**src/rtl/addsub_acc_ctrl.sv**
```systemverilog
// Accumulator/controller around an external combinational add/sub unit.
// Streams operands through acc = acc +/- operand and returns the result with sticky error flags.
module addsub_acc_ctrl #(
    parameter int WIDTH   = 4,
    parameter int MAX_OPS = 8,
    parameter int CW      = 4
) (
    input  logic             clk,
    input  logic             reset,
    input  logic             in_valid,
    output logic             in_ready,
    input  logic [WIDTH-1:0] in_data,
    input  logic             in_sub,
    input  logic             in_last,
    output logic [WIDTH-1:0] add_a,
    output logic [WIDTH-1:0] add_b,
    output logic             add_sel,
    input  logic [WIDTH-1:0] add_sum,
    input  logic             add_carry,
    input  logic             add_overflow,
    output logic             out_valid,
    input  logic             out_ready,
    output logic [WIDTH-1:0] out_result,
    output logic             out_uerr,
    output logic             out_ovf,
    output logic [CW-1:0]    out_count
);

    typedef enum logic {
        S_RUN,
        S_DONE
    } state_t;

    state_t           r_state;
    state_t           w_next_state;
    logic [WIDTH-1:0] r_acc;
    logic [CW-1:0]    r_count;
    logic             r_uerr;
    logic             r_ovf;

    logic             w_accept;
    logic             w_release;
    logic             w_end_seq;
    logic             w_step_uerr;
    logic [CW-1:0]    w_count_inc;

    assign w_accept    = in_valid & in_ready;
    assign w_release   = out_valid & out_ready;
    assign w_count_inc = r_count + CW'(1);
    assign w_end_seq   = in_last | (w_count_inc == CW'(MAX_OPS));
    // Add reports an unsigned error on carry out; subtract on a missing carry (borrow).
    assign w_step_uerr = in_sub ? ~add_carry : add_carry;

    // Adder operands; acc is forced to zero while reset is held so the adder sees a clean start.
    assign add_a   = reset ? '0 : r_acc;
    assign add_b   = in_data;
    assign add_sel = in_sub;

    assign out_result = r_acc;
    assign out_uerr   = r_uerr;
    assign out_ovf    = r_ovf;
    assign out_count  = r_count;

    // NOTE: sequential state uses non-blocking assignments so every register samples pre-edge values.
    always_ff @(posedge clk) begin
        if (reset) begin
            r_state <= S_RUN;
        end else begin
            r_state <= w_next_state;
        end
    end

    // NOTE: default assignment first so no path through the case leaves the signal unassigned (no latch).
    always_comb begin
        w_next_state = r_state;
        case (r_state)
            S_RUN:   if (w_accept && w_end_seq) w_next_state = S_DONE;
            S_DONE:  if (out_ready) w_next_state = S_RUN;
            default: w_next_state = S_RUN;
        endcase
    end

    always_comb begin
        in_ready  = 1'b0;
        out_valid = 1'b0;
        case (r_state)
            S_RUN:   in_ready = 1'b1;
            S_DONE:  out_valid = 1'b1;
            default: in_ready = 1'b0;
        endcase
    end

    always_ff @(posedge clk) begin
        if (reset || w_release) begin
            r_acc   <= '0;
            r_count <= '0;
            r_uerr  <= 1'b0;
            r_ovf   <= 1'b0;
        end else if (w_accept) begin
            r_acc   <= add_sum;
            r_count <= w_count_inc;
            r_uerr  <= r_uerr | w_step_uerr;
            r_ovf   <= r_ovf | add_overflow;
        end
    end

endmodule

```
**config.mk**
```make
export PLATFORM = asap7
export DESIGN_NAME = addsub_acc_ctrl
export DESIGN_NICKNAME = d
export VERILOG_FILES = /design/src/rtl/addsub_acc_ctrl.sv
export SDC_FILE = /design/constraint.sdc
export NUM_CORES = 1
export LEC_CHECK = 0
export BUFFER_PORTS_ARGS = -buffer_cell BUFx2_ASAP7_75t_R
export CAP_MARGIN = 10
export CORE_MARGIN = 0.75
export CORE_UTILIZATION = 43
export CORNER = TC
export DETAILED_ROUTE_END_ITERATION = 10
export HOLD_SLACK_MARGIN = 2.0
export PLACE_DENSITY = 0.8
export REMOVE_ABC_BUFFERS = 1
export SLEW_MARGIN = 20
export SYNTH_ARGS = -nofsm -noshare
export SYNTH_HDL_FRONTEND = slang
export SYNTH_SLANG_ARGS = --single-unit
```
**constraint.sdc**
```tcl
# times in ps, capacitances in fF
create_clock -name clk -period 225 [get_ports clk]
set_clock_uncertainty 10 [all_clocks]
set_input_delay 67.5 -clock clk [delete_from_list [all_inputs] [get_ports clk]]
set_output_delay 67.5 -clock clk [all_outputs]
set_load 2 [all_outputs]
```
==> impl_metrics.tcl, run 1 <==
set metrics [dict create \
    top_usage_layer "M2" \
    cellLeakagePower_nw 10.3 \
    yosysWarnings 1 \
    initial_utilization_pct 45.7 \
    drtIter0Drc 3 \
    numCtsBuffers 3 \
    post_drt_wl_per_cell_um 1.15 \
    area_delta_synth_final_pct 43.4 \
    clk_latency_ps 42 \
    seqCellArea_um2 3.22 \
    synth_cells 63 \
    first_pass_iters 2 \
    period_share_pct 98.6 \
    grt_overflow_total 0 \
    place_ws_ps 19.0 \
    m4_usage_pct 3.31 \
    cts_tree "built" \
    maxSlewHeadroom_pct 87.2 \
    run_status "completed" \
    fin_setup_tns_ps 0 \
    m3_usage_pct 10.4 \
    finalHoldViolations 0 \
    synth_cell_types 19 \
    required_ps 148 \
    seq_area_frac_synth_pct 41.1 \
    final_nets 111 \
    drive_above_1_share_pct 63.8 \
    design.die.area_um2 33.2 \
    ctsLongestPathBuffers 2 \
    vias 651 \
    ys_ff_latch 11 \
    clkTransAtPathRegs_ps 25 \
    finalWorstSetupSlack_ps 3.26 \
    cts-root-buf "BUFx2" \
    portBuffers 28 \
    dpl.hpwl_um 109 \
    power_per_cell_area_nw_per_um2 13700 \
    use_m2_pct 10.9 \
    worstSetupEndpointType "primary output" \
    drv_slew 0 \
    postLayoutCoreUtil_pct 65.6 \
    grt_max_degree 11 \
    rsz0062_at_grt "yes" \
    ant_nets 0 \
    viasPerCell 5.25 \
    cp.arrival_ps 144 \
    drt-total-wl_um 142 \
    cts_sinks 11 \
    chipWidth_um 5.76 \
    slowest_delay_ps 69 \
    grt_pass1_vias 647 \
    setup_viol 0 \
    max-cap-violations 0 \
    worst_pin_slew_ps 40.9 \
    start_kind "flop" \
    crit_chain "INVx2 > BUFx3" \
    drc 0 \
    htreeDepth 1 \
    fin_cells 124 \
    synth.cell_area_um2 7.80 \
    syn_avg_cell_area_um2 0.124 \
    min_period_ps 222 \
    multi_input_area_um2 3.63 \
    hold_path_class "in -> reg" \
    fill_cells 107 \
    ios 37 \
    fp-row-count 15 \
    die_h_um 5.76 \
    path_max_fanout 3 \
    cp_slowest_cell "DFFHQNx2" \
    dp_cells 116 \
    gr-usage-all-layers_pct 5.71 \
    core_um2 17.1 \
    grt_pass1_wl_um 238 \
    peakVddDrop_uv 3850 \
    antenna_cells 0 \
    place.gp.congestion 0.473 \
    fmax_mhz 4510 \
    worstSetupPathType "reg -> out" \
]
[final timing paths]
| kind | startpoint | to | slack (ps) | depth (start not counted) |
|---|---|---|---|---|
| max | r_state | out_valid | 3 | 2 |
| min | reset | r_state | 45 | 3 |
| max reg2reg | r_state | out_count[1] | 23 | 4 |
| min reg2reg | out_ovf | out_ovf | 58 | 2 |
[sequential cells by signal (all words and copies together), names as in the netlist]
name / cells
out_count: 4
r_state: 1
out_uerr: 1
out_result: 4
out_ovf: 1
[cell families (layout without fill, tap and decap cells)]
| group | Yosys count | count (layout) | share of synthesized area, % |
|---|---|---|---|
| compound gates | 14 | 14 | 20.6 |
| xor+xnor | 2 | 2 | 4.11 |
| buf+inv | 18 | 49 | 12.3 |
| flops | 11 | 11 | 41.1 |
| simple gates | 18 | 18 | 21.9 |
[power breakdown]
group          internal, W  switching (W)
Clock            0.0000322      0.0000213
Combinational    0.0000187      0.0000151
Sequential       0.0000629     0.00000250
Total             0.000114      0.0000389
[routing by layer]
layer  wire length (um)  part of all wire (%)
M2                   55                    39
M3                   61                    43
M4                   14                   9.9
M5                   10                   7.0
M6                    0                     0
M7                    0                     0
[Yosys cell counts (all sizes together)]
library cell | n | area (um^2)
BUF | 5 | 0.365
NOR2 | 5 | 0.437
AND2 | 3 | 0.321
OA21 | 4 | 0.408
OR3 | 1 | 0.0875
OA211 | 5 | 0.583
XNOR2 | 1 | 0.160
NAND2 | 1 | 0.146
XOR2 | 1 | 0.160
INV | 13 | 0.598
DFFHQN | 11 | 3.21
AO21 | 3 | 0.262
AND3 | 2 | 0.175
OA31 | 1 | 0.219
OR2 | 5 | 0.437
AO22 | 1 | 0.131
AND4 | 1 | 0.102
[layout by cell type, fill, tap and decap left out]
master	count
BUFx10	1
AO21x1	3
AND2x2	2
BUFx3	6
OA31x2	1
OR2x2	5
OA211x2	5
OR3x1	1
XOR2x2	1
INVx3	1
AND3x1	2
AO22x1	1
INVx1	11
NOR2x1	5
AND4x1	1
NAND2x2	1
BUFx2	29
INVx2	1
DFFHQNx1	10
AND2x4	1
XNOR2x2	1
DFFHQNx2	1
OA21x2	4
[what timing repair did]
item | in CTS | in global routing
resized for setup | 2 | 2
hold buffers | 0 | 0
endpoints found under the setup margin | 3 | 3
setup buffers | 2 | 2
[final cells by class]
type	instances	share of cell area [%]
sequential	11	28.8
clock buffer	4	3.78
multi-input combinational	34	32.5
inverter	13	5.48
timing repair buffer	32	21.6
tap	30	7.82
[critical path: cells and delay by family (launching register included)]
kind                   cells  cell delay, ps
flip-flops                 1              69
buffers and inverters      2              32
[through the flow]
step,total power [W],cell area [um^2],hold slack [ps]
finish,0.000153,11.2,45.1
global route,0.000158,11.2,44.8
CTS,0.000152,11.0,46.1
detailed placement,0.0000994,10.4,57.8
global placement,0.0000991,10.4,57.6
floorplan,0.0000875,7.44,64.4
No activity file was read; power rests on OpenSTA's default activity.
==> inputs of run 2 (changes only) <==
--- a/config.mk
+++ b/config.mk
@@ -7,12 +7,15 @@
 export LEC_CHECK = 0
 export BUFFER_PORTS_ARGS = -buffer_cell BUFx2_ASAP7_75t_R
 export CAP_MARGIN = 10
+export CELL_PAD_IN_SITES_DETAIL_PLACEMENT = 0
+export CELL_PAD_IN_SITES_GLOBAL_PLACEMENT = 1
+export CORE_ASPECT_RATIO = 0.7
 export CORE_MARGIN = 0.75
-export CORE_UTILIZATION = 43
+export CORE_UTILIZATION = 28
 export CORNER = TC
 export DETAILED_ROUTE_END_ITERATION = 10
 export HOLD_SLACK_MARGIN = 2.0
-export PLACE_DENSITY = 0.8
+export PLACE_DENSITY = 0.76
 export REMOVE_ABC_BUFFERS = 1
 export SLEW_MARGIN = 20
 export SYNTH_ARGS = -nofsm -noshare
==> constraint.sdc (replaced) <==
# times in ps, capacitances in fF
create_clock -name clk -period 190 [get_ports clk]
set_clock_uncertainty 10 [all_clocks]
set_input_delay 57 -clock clk [delete_from_list [all_inputs] [get_ports clk]]
set_output_delay 57 -clock clk [all_outputs]
set_load 2 [all_outputs]
==> run 2 against run 1 <==
Compared with the run above:
- the run now ends with negative setup slack unresolved
- clock power is 19% lower
- sequential power up 18%
- via count up 1.1%
- final cell count up 10%
- critical path depth is the same
- count of clock-buffer cells in the layout did not move
- die area is 39% higher
- setup slack got worse by 18 ps
- global-route usage decreased by 1.1 points
- register-to-register slack got worse by 26 ps
- final area up 11%
- critical path type unchanged
- largest cell class is now buffers
==> impl_metrics.tcl, run 2 (synthesized netlist as in run 1, its figures left out) <==
set metrics [dict create \
    p_switching_w 0.0000449 \
    max-cap-violations 0 \
    worstSetupEndpointType "primary output" \
    path_max_fanout 3 \
    core_um2 27.1 \
    fill_cells 152 \
    setup_viol 20 \
    portBuffers 28 \
    p_int_w 0.000126 \
    post_drt_wl_per_cell_um 1.25 \
    drv_slew 0 \
    layout_commonest_cell "BUFx3" \
    initial_utilization_pct 28.8 \
    start_kind "flop" \
    worst_pin_slew_ps 34.3 \
    fin_cells 137 \
    grt_overflow_total 0 \
    final_cell_mix "BUFx3 (28), BUFx2 (17), INVx1 (11)" \
    wl_m4_um 23 \
    run_status "finished, violations left" \
    required_ps 123 \
    fp-row-count 16 \
    gr-usage-all-layers_pct 4.63 \
    hold_path_class "in -> reg" \
    finalHoldViolations 0 \
    worstSetupPathType "reg -> out" \
    drtIter0Drc 10 \
    power_per_cell_area_nw_per_um2 13800 \
    maxSlewHeadroom_pct 89.3 \
    worst-path-buf-inv 2 \
    multi_input_area_um2 3.63 \
    route.layer.m2.wl_um 62 \
    wl_m3_um 72 \
    totalPowerFinal_w 0.000171 \
    area_delta_synth_final_pct 58.7 \
    htreeDepth 1 \
    numCtsBuffers 3 \
    p_comb_share_pct 29.3 \
    seqCellArea_um2 3.22 \
    min_period_ps 205 \
    grt_pass1_wl_um 262 \
    pwr-share-seq_pct 45.3 \
    cellLeakagePower_nw 12.7 \
    ios 37 \
    violations "negative setup slack" \
    dpl-instance-area_um2 10.6 \
    first_pass_iters 2 \
    grt_pass1_vias 659 \
    cp_slowest_cell "DFFHQNx2" \
    final_nets 122 \
    crit_chain "INVx2 > BUFx3" \
    chipWidth_um 7.81 \
    ctsLongestPathBuffers 2 \
    fmax_mhz 4890 \
    vias 658 \
    viasPerCell 4.80 \
    drive_above_1_share_pct 67.6 \
    p_clk_share_pct 25.4 \
    path_delay_family "flip-flops" \
    dpl.hpwl_um 120 \
    postLayoutCoreUtil_pct 45.7 \
    finalWorstSetupSlack_ps -14.5 \
    antenna_cells 0 \
    cts_tree "built" \
    rsz0062_at_grt "yes" \
    peakVddDrop_uv 2350 \
    cts_sinks 11 \
    slowest_delay_ps 67 \
    cp.arrival_ps 138 \
    design.die.area_um2 46.2 \
    period_share_pct 108 \
    dp_cells 119 \
    cts-root-buf "BUFx2" \
    grt_max_degree 11 \
    clkTransAtPathRegs_ps 20 \
    netSwitchingFraction_pct 26.3 \
    final_cell_area_um2 12.4 \
    place.gp.congestion 0.486 \
    die_h_um 5.92 \
    ant_nets 0 \
    clk_latency_ps 39 \
    drt-total-wl_um 171 \
    drc 0 \
]
==> run 2: changes by cell type in the layout (fill, tap and decap cells not counted), sizes merged <==
cell  change
BUF      +11
==> run 2: worst register-to-register path: stages, from the launching register on <==
cell and delay [ps]:
DFFHQNx2 64, BUFx3 27, AND2x4 25, AND4x1 35, OA21x2 23
==> run 2: path summary, 6_finish.rpt <==
| path | cells past startpoint | start | end | slack [ps] |
|---|---|---|---|---|
| worst max register to register | 4 | r_state | r_state | -3 |
| worst min register to register | 2 | out_count[3] | r_state | 70 |
| worst min-delay path | 3 | reset | r_state | 41 |
| worst max-delay path | 2 | r_state | out_valid | -15 |
==> run 2: per-stage QoR <==
step | setup slack, ps | TNS, ps | hold slack (ps)
after floorplan | -3.87 | -6.53 | 57.5
after global placement | -5.60 | -32.0 | 57.8
after detailed placement | -6.15 | -35.0 | 58.2
after CTS | -16.0 | -180 | 40.5
after global routing | -20.5 | -300 | 42.3
final | -14.5 | -167 | 41.2
==> run 2: final cells by class <==
type | instances | share of cell area, %
Clock buffer | 4 | 2.36
Tap cell | 32 | 7.54
Multi-Input combinational cell | 34 | 29.3
Timing Repair Buffer | 43 | 29.8
Sequential cell | 11 | 26.0
Inverter | 13 | 4.95
==> run 2: power by group through the flow <==
stage	registers (W)	clock network, W	logic [W]
2_1_floorplan	0.0000809	0	0.0000227
3_5_place_dp	0.0000810	0	0.0000381
4_1_cts	0.0000773	0.0000446	0.0000471
6_report	0.0000774	0.0000434	0.0000501
3_3_place_gp	0.0000809	0	0.0000378
5_1_grt	0.0000775	0.0000470	0.0000524
==> run 2: per-layer routing <==
metal	track usage, %	vias to the layer above	share of wire [%]
M1	-	280	-
M2	8.77	315	36
M3	8.49	40	42
M4	3.16	19	13
M5	2.16	4	6.4
M6	0.589	0	0
M7	0	-	0
==> run 2: what timing repair did <==
item                                    CTS  global route
hold buffers                              0             0
endpoints found under the setup margin   16            25
cloned                                    0             0
gates resized for setup                  18             0
setup buffers                             9             5
pin swaps                                 4             1
==> inputs of run 3 (changes only) <==
--- a/config.mk
+++ b/config.mk
@@ -15,7 +15,7 @@
 export CORNER = TC
 export DETAILED_ROUTE_END_ITERATION = 10
 export HOLD_SLACK_MARGIN = 2.0
-export PLACE_DENSITY = 0.76
+export PLACE_DENSITY = 0.74
 export REMOVE_ABC_BUFFERS = 1
 export SLEW_MARGIN = 20
 export SYNTH_ARGS = -nofsm -noshare
==> run 3 against run 2 <==
Compared with the run above:
- the run still ends with negative setup slack unresolved
- setup slack worse by 5.0 ps
- total power down 2.3%
- non-clock buffer count down 5
- clock power about the same
- sequential power about the same
==> impl_metrics.tcl, run 3 (synthesized netlist as in run 1, its figures left out) <==
set metrics [dict create \
    run_status "finished, violations left" \
    violations "negative setup slack" \
    area_delta_synth_final_pct 52.3 \
    post_drt_wl_per_cell_um 1.24 \
    cts-root-buf "BUFx2" \
    viasPerCell 4.85 \
    cts_sinks 11 \
    fmax_mhz 4770 \
    maxSlewHeadroom_pct 89.1 \
    hold_ws_ps 40.5 \
    chipWidth_um 7.81 \
    dpl.hpwl_um 128 \
    path_max_fanout 4 \
    cts_tree "built" \
    portBuffers 28 \
    period_share_pct 110 \
    worst_pin_slew_ps 35.0 \
    required_ps 123 \
    rsz0062_at_grt "yes" \
    drtIter0Drc 4 \
    grt_pass1_vias 667 \
    drive_above_1_share_pct 66.0 \
    numCtsBuffers 3 \
    fp-row-count 16 \
    finalWorstSetupSlack_ps -19.5 \
    finalHoldViolations 0 \
    postLayoutCoreUtil_pct 43.9 \
    drc 0 \
    max-cap-violations 0 \
    core_um2 27.1 \
    gr-usage-all-layers_pct 4.82 \
    hold_path_class "in -> reg" \
    power_per_cell_area_nw_per_um2 14000 \
    fin_setup_tns_ps -207 \
    ant_nets 0 \
    dpl-instance-area_um2 10.6 \
    r2r_setup_slack_ps -9 \
    cellLeakagePower_nw 11.8 \
    peakVddDrop_uv 2390 \
    die_h_um 5.92 \
    grt_max_degree 11 \
    worstSetupPathType "reg -> out" \
    worstSetupEndpointType "primary output" \
    slowest_delay_ps 70 \
    clk_latency_ps 40 \
    design.die.area_um2 46.2 \
    first_pass_iters 2 \
    start_kind "flop" \
    drv_slew 0 \
    ctsLongestPathBuffers 2 \
    place.gp.congestion 0.495 \
    ios 37 \
    initial_utilization_pct 28.8 \
    drt-total-wl_um 164 \
    antenna_cells 0 \
    crit_chain "INVx2 > BUFx3" \
    cp.arrival_ps 143 \
    grt_overflow_total 0 \
    place_ws_ps -6.24 \
    final_cell_area_um2 11.9 \
    min_period_ps 210 \
    final_nets 117 \
    clkTransAtPathRegs_ps 20 \
    cp_slowest_cell "DFFHQNx2" \
    grt_pass1_wl_um 266 \
    final_cell_mix "BUFx3 (24), BUFx2 (17), INVx1 (11)" \
    setup_viol 23 \
    htreeDepth 1 \
    layout_commonest_cell "BUFx3" \
    vias 640 \
]
==> run 3: final cells by class <==
cell class / instances / area [um^2]
Fill cell: 143 / 15.2
Timing Repair Buffer: 38 / 3.19
Tap cell: 32 / 0.933
Inverter: 13 / 0.612
Clock buffer: 4 / 0.292
Sequential cell: 11 / 3.22
Multi-Input combinational cell: 34 / 3.63
==> run 3: path summary, 6_finish.rpt <==
kind / startpoint / endpoint / cells past startpoint
hold / removal: reset / r_state / 3
setup / recovery: r_state / out_valid / 2
hold reg to reg: out_count[3] / r_state / 2
setup reg to reg: r_state / r_state / 4
==> run 3: per-layer routing <==
layer  wire (um)  share of wire, %  up-vias  global-route usage [%]
M6             0                 0        0                   0.589
M5             7               4.3        4                    1.28
M1             -                 -      270                       -
M4            27                16       14                    4.55
M2            68                41      315                    10.1
M3            60                37       37                    7.76
M7             0                 0        -                       0
==> run 3: metrics by stage <==
step                      power, W  std cells
final                     0.000167        132
after global routing      0.000173        132
after CTS                 0.000167        130
after detailed placement  0.000119        120
after global placement    0.000119        120
after floorplan           0.000104         58
==> run 3: power breakdown <==
| group | leakage, nW | switching, W | internal [W] | total (W) |
|---|---|---|---|---|
| clock network | 0.273 | 0.0000220 | 0.0000213 | 0.0000433 |
| registers | 2.52 | 0.00000301 | 0.0000746 | 0.0000777 |
| logic | 9.02 | 0.0000192 | 0.0000268 | 0.0000460 |
| total | 11.8 | 0.0000442 | 0.000123 | 0.000167 |
==> run 3: worst max-delay path, delay by kind of cell (launching register included) <==
| family | cells | cell delay (ps) |
|---|---|---|
| buffers and inverters | 2 | 32 |
| DFF | 1 | 70 |
==> run 3: what timing repair did <==
action,4_1_cts,5_1_grt
resized for setup,18,0
pin swaps,4,0
setup buffers,6,2
hold buffers,0,0
setup endpoints to repair,18,25
